==> config.mk <==
export PLATFORM = ihp-sg13g2
export DESIGN_NAME = dm_port_arbiter
export DESIGN_NICKNAME = d
export VERILOG_FILES = /design/src/rtl/dm_arb_pkg.sv /design/src/rtl/dm_arb_burst_ctr.sv /design/src/rtl/dm_port_arbiter.sv
export SDC_FILE = /design/constraint.sdc
export NUM_CORES = 1
export LEC_CHECK = 0
export BUFFER_PORTS_ARGS = -buffer_cell sg13g2_buf_2
export CORE_UTILIZATION = 44
export DETAILED_ROUTE_END_ITERATION = 10
export GPL_ROUTABILITY_DRIVEN = 0
export GPL_TIMING_DRIVEN = 1
export PLACE_DENSITY = 0.81
export SLEW_MARGIN = 40
export SYNTH_ARGS = -nofsm -noshare
export SYNTH_HDL_FRONTEND = slang
export SYNTH_SLANG_ARGS = --single-unit
==> constraint.sdc <==
create_clock -name clk -period 1 [get_ports clk]
set_input_delay 0.1 -clock clk [delete_from_list [all_inputs] [get_ports clk]]
set_output_delay 0.1 -clock clk [all_outputs]
set_load 0.005 [all_outputs]
==> src/rtl/dm_arb_pkg.sv <==
// dm_arb_pkg - shared types and defaults for the data-memory port arbiter.
//   arb_state_e : arbiter FSM states (IDLE, CPU_OWN, EXT_OWN)
//   owner_e     : requester identity used for last_owner and read-return tag
//   DM_ARB_*    : default parameter values
//   owner_of()  : maps an owning state to its requester
package dm_arb_pkg;

  typedef enum logic [1:0] {
    IDLE    = 2'd0,
    CPU_OWN = 2'd1,
    EXT_OWN = 2'd2
  } arb_state_e;

  typedef enum logic {
    OWN_CPU = 1'b0,
    OWN_EXT = 1'b1
  } owner_e;

  localparam int DM_ARB_DATA_W     = 16;
  localparam int DM_ARB_ADDR_W     = 8;
  localparam int DM_ARB_MAX_BURST  = 4;
  localparam int DM_ARB_PROT_LIMIT = 16;

  // Only meaningful for the two owning states; IDLE maps to CPU.
  function automatic owner_e owner_of(input arb_state_e st);
    owner_e own;
    case (st)
      EXT_OWN: own = OWN_EXT;
      CPU_OWN: own = OWN_CPU;
      default: own = OWN_CPU;
    endcase
    return own;
  endfunction

endpackage

==> src/rtl/dm_arb_burst_ctr.sv <==
// dm_arb_burst_ctr - counts accesses made during one ownership period.
//   clk, rst  : clock, asynchronous active-low reset
//   clr       : clear the count (owner change / IDLE)
//   inc       : one access performed this cycle
//   limit_hit : this access is the MAX_BURST-th of the current run
// The count returns to zero on a limit hit, whether or not ownership moves,
// so an uncontested owner starts a fresh run of MAX_BURST accesses.
module dm_arb_burst_ctr #(
  parameter  int MAX_BURST = 4,
  localparam int CNT_W     = $clog2(MAX_BURST + 1)
) (
  input  logic clk,
  input  logic rst,
  input  logic clr,
  input  logic inc,
  output logic limit_hit
);

  logic [CNT_W-1:0] cnt_r;

  assign limit_hit = inc && (cnt_r == CNT_W'(MAX_BURST - 1));

  // Access counter: clear, wrap on limit, otherwise count accesses.
  always_ff @(posedge clk or negedge rst) begin
    if (!rst) begin
      cnt_r <= '0;
    end else if (clr || limit_hit) begin
      cnt_r <= '0;
    end else if (inc) begin
      cnt_r <= cnt_r + CNT_W'(1);
    end else begin
      cnt_r <= cnt_r;
    end
  end

endmodule

==> src/rtl/dm_port_arbiter.sv <==
// dm_port_arbiter - shares one synchronous data memory between the CPU and
// an external loader/debug master.
//   clk, rst                         : clock, asynchronous active-low reset
//   cpu_req/we/addr/wdata            : CPU request (held until served)
//   cpu_gnt/rdata/rvalid             : CPU access strobe and read return
//   ext_req/we/addr/wdata            : EXT request (held until served)
//   ext_gnt/rdata/rvalid             : EXT access strobe and read return
//   mem_en/we/addr/wdata, mem_rdata  : memory macro port (1-cycle read latency)
//   ext_err                          : only with DM_ARB_WR_PROTECT_EN; pulses the
//                                      cycle after a blocked EXT write below
//                                      PROT_LIMIT
// Round-robin on contention, forced handoff after MAX_BURST accesses while
// the other side waits, read data steered back by a registered tag.
module dm_port_arbiter
  import dm_arb_pkg::*;
#(
  parameter int DATA_W     = DM_ARB_DATA_W,
  parameter int ADDR_W     = DM_ARB_ADDR_W,
  parameter int MAX_BURST  = DM_ARB_MAX_BURST,
  parameter int PROT_LIMIT = DM_ARB_PROT_LIMIT
) (
  input  logic              clk,
  input  logic              rst,
  input  logic              cpu_req,
  input  logic              cpu_we,
  input  logic [ADDR_W-1:0] cpu_addr,
  input  logic [DATA_W-1:0] cpu_wdata,
  output logic              cpu_gnt,
  output logic [DATA_W-1:0] cpu_rdata,
  output logic              cpu_rvalid,
  input  logic              ext_req,
  input  logic              ext_we,
  input  logic [ADDR_W-1:0] ext_addr,
  input  logic [DATA_W-1:0] ext_wdata,
  output logic              ext_gnt,
  output logic [DATA_W-1:0] ext_rdata,
  output logic              ext_rvalid,
  output logic              mem_en,
  output logic              mem_we,
  output logic [ADDR_W-1:0] mem_addr,
  output logic [DATA_W-1:0] mem_wdata,
  input  logic [DATA_W-1:0] mem_rdata
`ifdef DM_ARB_WR_PROTECT_EN
  ,
  output logic              ext_err
`endif
);

  arb_state_e        state_r, state_s;
  owner_e            last_owner_r;
  owner_e            tag_r;
  logic              pend_r;
  logic [DATA_W-1:0] cpu_rdata_r, ext_rdata_r;
  logic              acc_s, clr_s, limit_hit_s;
`ifdef DM_ARB_WR_PROTECT_EN
  logic              blk_s, err_r;
`endif

  dm_arb_burst_ctr #(.MAX_BURST(MAX_BURST)) u_burst_ctr (
    .clk       (clk),
    .rst       (rst),
    .clr       (clr_s),
    .inc       (acc_s),
    .limit_hit (limit_hit_s)
  );

  // Next-state, grant and memory-port mux.
  always_comb begin
    state_s   = state_r;
    cpu_gnt   = 1'b0;
    ext_gnt   = 1'b0;
    mem_en    = 1'b0;
    mem_we    = 1'b0;
    mem_addr  = '0;
    mem_wdata = '0;
    acc_s     = 1'b0;
    clr_s     = 1'b0;
`ifdef DM_ARB_WR_PROTECT_EN
    blk_s     = 1'b0;
`endif
    case (state_r)
      IDLE: begin
        clr_s = 1'b1;
        if (cpu_req && ext_req) begin
          state_s = (last_owner_r == OWN_EXT) ? CPU_OWN : EXT_OWN;
        end else if (cpu_req) begin
          state_s = CPU_OWN;
        end else if (ext_req) begin
          state_s = EXT_OWN;
        end else begin
          state_s = IDLE;
        end
      end
      CPU_OWN: begin
        mem_we    = cpu_we;
        mem_addr  = cpu_addr;
        mem_wdata = cpu_wdata;
        if (cpu_req) begin
          cpu_gnt = 1'b1;
          mem_en  = 1'b1;
          acc_s   = 1'b1;
          if (limit_hit_s && ext_req) begin
            state_s = EXT_OWN;
            clr_s   = 1'b1;
          end else begin
            state_s = CPU_OWN;
          end
        end else begin
          clr_s   = 1'b1;
          state_s = ext_req ? EXT_OWN : IDLE;
        end
      end
      EXT_OWN: begin
        mem_we    = ext_we;
        mem_addr  = ext_addr;
        mem_wdata = ext_wdata;
        if (ext_req) begin
          ext_gnt = 1'b1;
          mem_en  = 1'b1;
          acc_s   = 1'b1;
`ifdef DM_ARB_WR_PROTECT_EN
          // Blocked writes are still granted and still consume burst budget.
          if (ext_we && (int'(ext_addr) < PROT_LIMIT)) begin
            blk_s  = 1'b1;
            mem_en = 1'b0;
            mem_we = 1'b0;
          end else begin
            blk_s  = 1'b0;
          end
`endif
          if (limit_hit_s && cpu_req) begin
            state_s = CPU_OWN;
            clr_s   = 1'b1;
          end else begin
            state_s = EXT_OWN;
          end
        end else begin
          clr_s   = 1'b1;
          state_s = cpu_req ? CPU_OWN : IDLE;
        end
      end
      default: begin
        state_s = IDLE;
        clr_s   = 1'b1;
      end
    endcase
  end

  // State register and round-robin history.
  always_ff @(posedge clk or negedge rst) begin
    if (!rst) begin
      state_r      <= IDLE;
      last_owner_r <= OWN_EXT;
    end else begin
      state_r <= state_s;
      if ((state_s != IDLE) && (state_s != state_r)) begin
        last_owner_r <= owner_of(state_s);
      end else begin
        last_owner_r <= last_owner_r;
      end
    end
  end

  // Read-return tag: remembers who issued the read so the data follows the
  // issuer even if ownership has already moved on.
  always_ff @(posedge clk or negedge rst) begin
    if (!rst) begin
      pend_r <= 1'b0;
      tag_r  <= OWN_CPU;
    end else begin
      pend_r <= mem_en && !mem_we;
      tag_r  <= owner_of(state_r);
    end
  end

  // Per-side read data holding registers.
  always_ff @(posedge clk or negedge rst) begin
    if (!rst) begin
      cpu_rdata_r <= '0;
      ext_rdata_r <= '0;
    end else begin
      if (cpu_rvalid) begin
        cpu_rdata_r <= mem_rdata;
      end else begin
        cpu_rdata_r <= cpu_rdata_r;
      end
      if (ext_rvalid) begin
        ext_rdata_r <= mem_rdata;
      end else begin
        ext_rdata_r <= ext_rdata_r;
      end
    end
  end

  assign cpu_rvalid = pend_r && (tag_r == OWN_CPU);
  assign ext_rvalid = pend_r && (tag_r == OWN_EXT);
  assign cpu_rdata  = cpu_rvalid ? mem_rdata : cpu_rdata_r;
  assign ext_rdata  = ext_rvalid ? mem_rdata : ext_rdata_r;

`ifdef DM_ARB_WR_PROTECT_EN
  // One-cycle error pulse following a blocked EXT write.
  always_ff @(posedge clk or negedge rst) begin
    if (!rst) begin
      err_r <= 1'b0;
    end else begin
      err_r <= blk_s;
    end
  end

  assign ext_err = err_r;
`endif

endmodule

==> metrics.yaml, run 1 <==
worst_hold_path:
  holdPathEnd: "state_r[0]"
  min-delay-path-class: "primary input to register"
  holdPathStages: 3
  worst_hold_startpoint: "cpu_req"
final_layout:
  final_cells: 366
  utilization_of_the_core_after_routing: 0.693
  final_layout_size_suffix_gt1_frac: 0.454
  layout.nets: 438
  flow.area_growth_from_synthesis_pct: 53.7
  finish.instance_area_um2: 5320
  nFillCells: 357
  n_antenna_cell: 0
routing:
  dr.first_iter.drc_count: 75
  detailroute.via_count: 1853
  remaining_antenna_violation_count: 0
  drcViolationCount: 0
  detail_route.vias_per_cell: 5.06
  drt_pass1_iterations: 4
  route.final.wire_length_um: 9500
  routedWlPerCell_um: 25.9
cts:
  tritoncts: "built"
  cts_num_sinks: 40
  numCtsBuffers: 9
  clkTransAtPathRegs_ns: 0.04
  clockRootBuffer: "sg13g2_buf_4"
  max-clock-path-buffers: 2
  cts.htree.levels: 3
  clock_latency_ns: 0.22
outcome:
  run_status: "finished with violations"
  failed_checks: "setup timing"
yosys:
  synthesis.instances: 172
  syn_area_per_cell_um2: 20.1
  synth.net_count: 242
  yosys_register_bits: 40
  synthesis_warnings: 1
  mappedNetlistArea_um2: 3460
  synth_cell_types: 22
  synth-seq-area-share: 0.566
timing:
  fin_crit_sh: 1.07
  fanout_violations: 0
  timing_worst_slew_pin_value_ns: 0.225
  finalMaxSlewViolations: 0
  hold_slack_final_ns: 0.0776
  rsz_0062_raised_after_global_routing: "true"
  timing.final.setup_violations: 40
  slew_limit_headroom: 0.910
  finalWorstSetupSlack_ns: -0.0732
  final_period_demand_of_the_worst_path_ns: 1.07
  worst_clock_skew_ns: 0.00615
  finalHoldViolCount: 0
  clock.fmax_mhz: 932
critical_path:
  crit_path_max_fanout: 6
  critPathRequiredTime_ns: 0.90
  cp-end-kind: "primary output"
  timing.reg2reg.setup_slack_ns: 0.08
  critPathKind: "register to primary output"
  timing.rr.start: "pend_r"
  crit_arrival_ns: 0.97
  cp-start-kind: "register"
  cell_count_of_the_worst_reg_to_reg_path: 5
  critical_path.reg2reg.endpoint: "cpu_rdata_r[13]"
placed_design:
  dp_cells: 315
  detailed_place_hpwl_um: 7230
  placement.cell_area_um2: 4680
  io_buffers: 131
global_route:
  pin_count_of_the_biggest_net_entering_global_routing: 9
  initial_antenna_violation_count: 0
  grt_pass1_wl_um: 13800
  gr-usage-all-layers: 0.0818
  vias_in_the_first_global_route: 2042
  overflow: 0
pwr:
  vdd.ir_drop.worst_v: 0.0133
  power-per-cell-area_nw_per_um2: 1130
  post-layout-total-power_uw: 6010
  p_leak_uw: 0.193
floorplanning:
  die_w_um: 124
  std_cell_rows: 23
  tap_cells: 0
  die_h_um: 124
  dieArea_um2: 15300
  coreArea_um2: 7680
  ioPinCount: 132
  start_util: 0.451
run:
  timing.max_cap.violations: 0
cell families (layout without fill, tap and decap cells):
family,count (synthesis),after routing,share of synthesized area
multiplexers,32,32,0.168
XOR/XNOR,1,1,0.00419
AND/OR/NAND/NOR,27,27,0.0713
buffers and inverters,41,235,0.0959
flip-flops,40,40,0.566
AO/OA/AOI/OAI,31,31,0.0946
cell usage after synthesis:
library cell	number	area share
sg13g2_dfrbpq_1	40	0.57
sg13g2_mux2_1	32	0.17
sg13g2_inv_1	28	0.044
sg13g2_a22oi_1	26	0.082
sg13g2_buf_2	7	0.018
sg13g2_nand2_1	6	0.013
sg13g2_nor2_1	5	0.010
sg13g2_buf_8	4	0.027
sg13g2_nand3_1	4	0.010
sg13g2_o21ai_1	4	0.010
sg13g2_and2_1	2	0.0052
sg13g2_and3_1	2	0.0073
sg13g2_nor2b_1	2	0.0052
sg13g2_nor2b_2	2	0.0073
sg13g2_a21oi_1	1	0.0026
sg13g2_buf_4	1	0.0042
sg13g2_inv_2	1	0.0021
sg13g2_nand3b_1	1	0.0037
sg13g2_nand4_1	1	0.0031
sg13g2_nor3_1	1	0.0026
sg13g2_nor4_1	1	0.0031
sg13g2_xnor2_1	1	0.0042
registers in the layout, indices dropped and copies added, names as in the netlist:
name and count:
u_burst_ctr.cnt_r 3, last_owner_r 1, cpu_rdata_r 16, state_r 2
pend_r 1, tag_r 1, ext_rdata_r 16
what timing repair did:
item                       in CTS  in global routing
hold buffers                    0                  0
setup buffers                  28                 15
pin swaps                       2                  3
setup endpoints to repair      58                 61
resized for setup              29                  2
placed cells by master (no fill, tap or decap):
cell type | Yosys | final
sg13g2_inv_1 | 28 | 28
sg13g2_nor2b_2 | 2 | 3
sg13g2_nor2_1 | 5 | 5
sg13g2_nand3b_1 | 1 | 1
sg13g2_nand2_1 | 6 | 5
sg13g2_nor2b_1 | 2 | 1
sg13g2_and2_1 | 2 | 2
sg13g2_a21oi_1 | 1 | 1
sg13g2_buf_4 | 1 | 9
sg13g2_buf_8 | 4 | 13
sg13g2_nor3_1 | 1 | 1
sg13g2_and3_1 | 2 | 2
sg13g2_xnor2_1 | 1 | 1
sg13g2_nor4_1 | 1 | 1
sg13g2_a22oi_1 | 26 | 26
sg13g2_o21ai_1 | 4 | 4
sg13g2_mux2_1 | 32 | 32
sg13g2_dfrbpq_2 | 0 | 1
sg13g2_inv_2 | 1 | 1
sg13g2_dfrbpq_1 | 40 | 39
sg13g2_nand2_2 | 0 | 1
sg13g2_nand4_1 | 1 | 1
sg13g2_buf_2 | 7 | 138
sg13g2_nand3_1 | 4 | 4
sg13g2_buf_1 | 0 | 46
per-stage QoR:
| stage | setup slack, ns | TNS [ns] |
|---|---|---|
| 6_report | -0.0732 | -1.71 |
| 5_1_grt | -0.154 | -6.67 |
| 4_1_cts | -0.0794 | -1.93 |
| 3_5_place_dp | 0.0800 | 0 |
| 3_3_place_gp | 0.0964 | 0 |
| 2_1_floorplan | 0.170 | 0 |
worst max-delay path: stages, from the launching register on:
cell and delay [ns]:
sg13g2_dfrbpq_1 0.18, sg13g2_nor2b_2 0.18, sg13g2_buf_8 0.13, sg13g2_mux2_1 0.18, sg13g2_buf_2 0.09
layout make-up:
class	count	area, um^2	share of cell area
Inverter	29	160	0.0300
Multi-Input combinational cell	91	1180	0.221
Clock buffer	9	131	0.0245
Sequential cell	40	1960	0.369
Timing Repair Buffer	197	1890	0.356
worst max path at each step:
stage | from | to | depth (start not counted)
after floorplan | state_r[0] | u_burst_ctr.cnt_r[2] | 6
after global placement | pend_r | cpu_rdata[2] | 4
after detailed placement | pend_r | cpu_rdata[11] | 4
after CTS | pend_r | cpu_rdata[12] | 4
after global routing | pend_r | cpu_rdata[2] | 4
final | pend_r | cpu_rdata[2] | 4
routing by layer:
metal,routed length (um),global-route usage
Metal2,4540,0.179
Metal3,4870,0.151
Metal5,0,0
Metal4,90,0
report_power, final:
group          total, uW  switching [uW]  internal (uW)
sequential          3220             131           3090
combinational       2100             851           1250
clock                679             349            330
total               6010            1330           4680
Note: power is estimated with default switching activity, not from simulation.
==> run 2, diff against run 1 <==
--- a/config.mk
+++ b/config.mk
@@ -6,7 +6,8 @@
 export NUM_CORES = 1
 export LEC_CHECK = 0
 export BUFFER_PORTS_ARGS = -buffer_cell sg13g2_buf_2
-export CORE_UTILIZATION = 44
+export CORE_MARGIN = 24
+export CORE_UTILIZATION = 45
 export DETAILED_ROUTE_END_ITERATION = 10
 export GPL_ROUTABILITY_DRIVEN = 0
 export GPL_TIMING_DRIVEN = 1
@@ -14,4 +15,5 @@
 export SLEW_MARGIN = 40
 export SYNTH_ARGS = -nofsm -noshare
 export SYNTH_HDL_FRONTEND = slang
+export SYNTH_HIERARCHICAL = 1
 export SYNTH_SLANG_ARGS = --single-unit
==> metrics.yaml, run 2 <==
critical_path:
  critPathKind: "register to register"  # was register to primary output
  worstPathCellList: "nor2b_2 -> a22oi_1 -> inv_2 -> nand3_1 -> nor2_2 -> mux2_1 -> a21o_1 -> a221oi_1"  # was nor2b_2 -> buf_8 -> mux2_1 -> buf_2
  cp-start-kind: "register"  # unchanged
  crit_arrival_ns: 1.35  # was 0.97 ns
  cell_count_of_the_worst_reg_to_reg_path: 8  # was 5
  critPathRequiredTime_ns: 1.07  # was 0.90 ns
  cp_slowest_cell: "sg13g2_dfrbpq_2"  # was sg13g2_dfrbpq_1
  crit_path_max_fanout: 4  # was 6
  cp-end-kind: "register"  # was primary output
  cpPeakStageDelay_ns: 0.20  # was 0.18 ns
run:
  timing.max_cap.violations: 0  # unchanged
placed_design:
  place_worst_setup_slack_ns: -0.190  # was 0.0800 ns
  detailed_place_hpwl_um: 8440  # was 7230 um
  placement.cell_area_um2: 4830  # was 4680 um^2
  io_buffers: 131  # unchanged
floorplanning:
  coreArea_um2: 7760  # was 7680 um^2
  start_util: 0.464  # was 0.451
  die_w_um: 137  # was 124 um
  dieArea_um2: 18900  # was 15300 um^2
  die_h_um: 137  # was 124 um
  ioPinCount: 132  # unchanged
  tap_cells: 0  # unchanged
  std_cell_rows: 23  # unchanged
timing:
  finalWorstSetupSlack_ns: -0.275  # was -0.0732 ns
  rsz_0062_raised_after_global_routing: "true"  # unchanged
  clock.fmax_mhz: 784  # was 932 MHz
  fanout_violations: 0  # unchanged
  fin_crit_sh: 1.28  # was 1.07
  final_period_demand_of_the_worst_path_ns: 1.28  # was 1.07 ns
  worst_clock_skew_ns: 0.00373  # was 0.00615 ns
  finalMaxSlewViolations: 0  # unchanged
  timing_worst_slew_pin_value_ns: 0.226  # was 0.225 ns
  timing.final.setup_violations: 64  # was 40
  finalHoldViolCount: 0  # unchanged
  hold_slack_final_ns: 0.0426  # was 0.0776 ns
  slew_limit_headroom: 0.910  # about the same
outcome:
  run_status: "finished with violations"  # unchanged
  failed_checks: "setup timing"  # unchanged
final_layout:
  largest_registers: "cpu_rdata_r x16, ext_rdata_r x16, u_burst_ctr/cnt_r x3"  # was cpu_rdata_r x16, ext_rdata_r x16, u_burst_ctr.cnt_r x3
  flow.area_growth_from_synthesis_pct: 55.6  # was 53.7%
  mostFrequentLayoutCell: "sg13g2_buf_2"  # unchanged
  utilization_of_the_core_after_routing: 0.721  # was 0.693
  final_layout_size_suffix_gt1_frac: 0.443  # was 0.454
  nFillCells: 343  # was 357
  layout.cells.most_common_list: "sg13g2_buf_2, sg13g2_buf_1, sg13g2_dfrbpq_1, sg13g2_mux2_1, sg13g2_inv_1"  # unchanged
  layout.nets: 445  # was 438
  finish.instance_area_um2: 5600  # was 5320 um^2
  n_antenna_cell: 0  # unchanged
yosys:
  mappedNetlistArea_um2: 3600  # was 3460 um^2
  ys_top_cells_by_area: "sg13g2_dfrbpq_1, sg13g2_mux2_1, sg13g2_a22oi_1"  # unchanged
  syn_area_per_cell_um2: 20.3  # was 20.1 um^2
  synthesis.instances: 177  # was 172
  most_used_standard_cells_in_the_synthesized_netlist: "sg13g2_dfrbpq_1, sg13g2_mux2_1, sg13g2_inv_1, sg13g2_a22oi_1, sg13g2_buf_8"  # was sg13g2_dfrbpq_1, sg13g2_mux2_1, sg13g2_inv_1, sg13g2_a22oi_1, sg13g2_buf_2
  synth_top_area_frac: 0.545  # was 0.566
  synth-main-ff-cell: "sg13g2_dfrbpq_1"  # unchanged
  synth-seq-area-share: 0.545  # was 0.566
  synthesis_warnings: 4  # was 1
  synth_most_common_cell: "sg13g2_dfrbpq_1"  # unchanged
  yosys.area.top_type: "sg13g2_dfrbpq_1"  # unchanged
  synth.net_count: 247  # was 242
  synth_cell_types: 23  # was 22
  yosys_register_bits: 40  # unchanged
pwr:
  p_leak_uw: 0.187  # was 0.193 uW
  power-per-cell-area_nw_per_um2: 1030  # was 1130 nW/um^2
  vdd.ir_drop.worst_v: 0.00688  # was 0.0133 V
cts:
  clkTransAtPathRegs_ns: 0.04  # about the same
  clockRootBuffer: "sg13g2_buf_4"  # unchanged
  max-clock-path-buffers: 2  # unchanged
  cts_num_sinks: 40  # unchanged
  clock_latency_ns: 0.22  # about the same
  numCtsBuffers: 9  # unchanged
  post_cts_hold_buffer_count: 0  # unchanged
  cts.htree.levels: 3  # unchanged
  tritoncts: "built"  # unchanged
routing:
  remaining_antenna_violation_count: 0  # unchanged
  drt_pass1_iterations: 4  # unchanged
  dr.first_iter.drc_count: 91  # was 75
  route.final.wire_length_um: 10300  # was 9500 um
  wl_metal3_um: 5020  # was 4870 um
  detailroute.wirelength.metal4_um: 107  # was 90 um
  routedWlPerCell_um: 27.2  # was 25.9 um
  detail_route.vias_per_cell: 4.98  # was 5.06
  drt-metal2-wl_um: 5200  # was 4540 um
  drcViolationCount: 0  # unchanged
  detailroute.via_count: 1887  # was 1853
global_route:
  overflow: 0  # unchanged
  gr-usage-all-layers: 0.0729  # was 0.0818
  pin_count_of_the_biggest_net_entering_global_routing: 9  # unchanged
  vias_in_the_first_global_route: 2036  # was 2042
  grt_pass1_wl_um: 15000  # was 13800 um
  initial_antenna_violation_count: 0  # unchanged
worst_hold_path:
  holdPathStages: 2  # was 3
  min-delay-path-class: "primary input to register"  # unchanged
-- run 2: cell types whose count changed in the layout (fill, tap and decap cells not counted), sizes merged, moves of 2 or more --
cell	before	now
a221oi	0	2
a22oi	26	28
and3	2	0
buf	206	212
inv	29	31
mux2	32	34
nand2b	0	5
nand3	4	1
nor2	5	3
nor2b	4	7
o21ai	4	2
-- run 2: cell families (layout without fill, tap and decap cells) --
kind of cell	Yosys count	count (layout)	share of synthesized area
AOI/OAI and AO/OA	34	34	0.104
xor gates and xnor gates	1	1	0.00404
buffers and inverters	41	243	0.106
DFF	40	40	0.545
muxes	34	34	0.172
and+or+nand+nor	27	27	0.0701
-- run 2: what timing repair did --
item,in CTS,in global routing
gates resized for setup,40,9
pin swaps,19,4
setup endpoints to repair,64,66
setup buffers,27,14
-- run 2: layout make-up --
cell class,instances,area (um^2),area share
repair buffers,197,2020,0.362
flip-flops and latches,40,1960,0.351
multi-input cells,96,1260,0.226
clock buffers,15,174,0.0311
inverters,31,171,0.0305
-- run 2: power breakdown --
part	internal, uW	switching (uW)	total (uW)
logic	1130	750	1880
clock network	397	349	746
registers	3030	122	3150
total	4550	1220	5770
-- run 2: worst paths after layout --
kind                                 from             end  slack (ns)
setup / recovery               state_r[0]      state_r[0]       -0.28
hold / removal                     cpu_we          pend_r        0.04
setup reg to reg               state_r[0]      state_r[0]       -0.28
hold reg to reg            cpu_rdata_r[4]  cpu_rdata_r[4]        0.32
max in group asynchronous             rst    last_owner_r        0.59
min in group asynchronous             rst  cpu_rdata_r[9]        0.11
-- run 2: per-stage QoR --
step | setup TNS (ns) | instances | power [uW]
floorplan | -1.27 | 177 | 3860
global placement | -2.25 | 331 | 4650
detailed placement | -3.00 | 331 | 4710
CTS | -5.70 | 373 | 5700
global route | -11.03 | 379 | 6080
finish | -5.80 | 379 | 5770
-- run 2: layer usage --
layer / global-route usage / part of all wire / up-vias
Metal5: 0 / 0 / -
Metal4: 0 / 0.010 / 0
Metal3: 0.123 / 0.49 / 25
Metal2: 0.174 / 0.50 / 824
Metal1: - / - / 1038
-- run 2: critical path: cells and delay by family (launching register included) --
kind,cells,cell delay [ns]
muxes,1,0.19
AOI/OAI and AO/OA,3,0.34
buffers and inverters,1,0.04
DFF,1,0.20
and+or+nand+nor,3,0.37
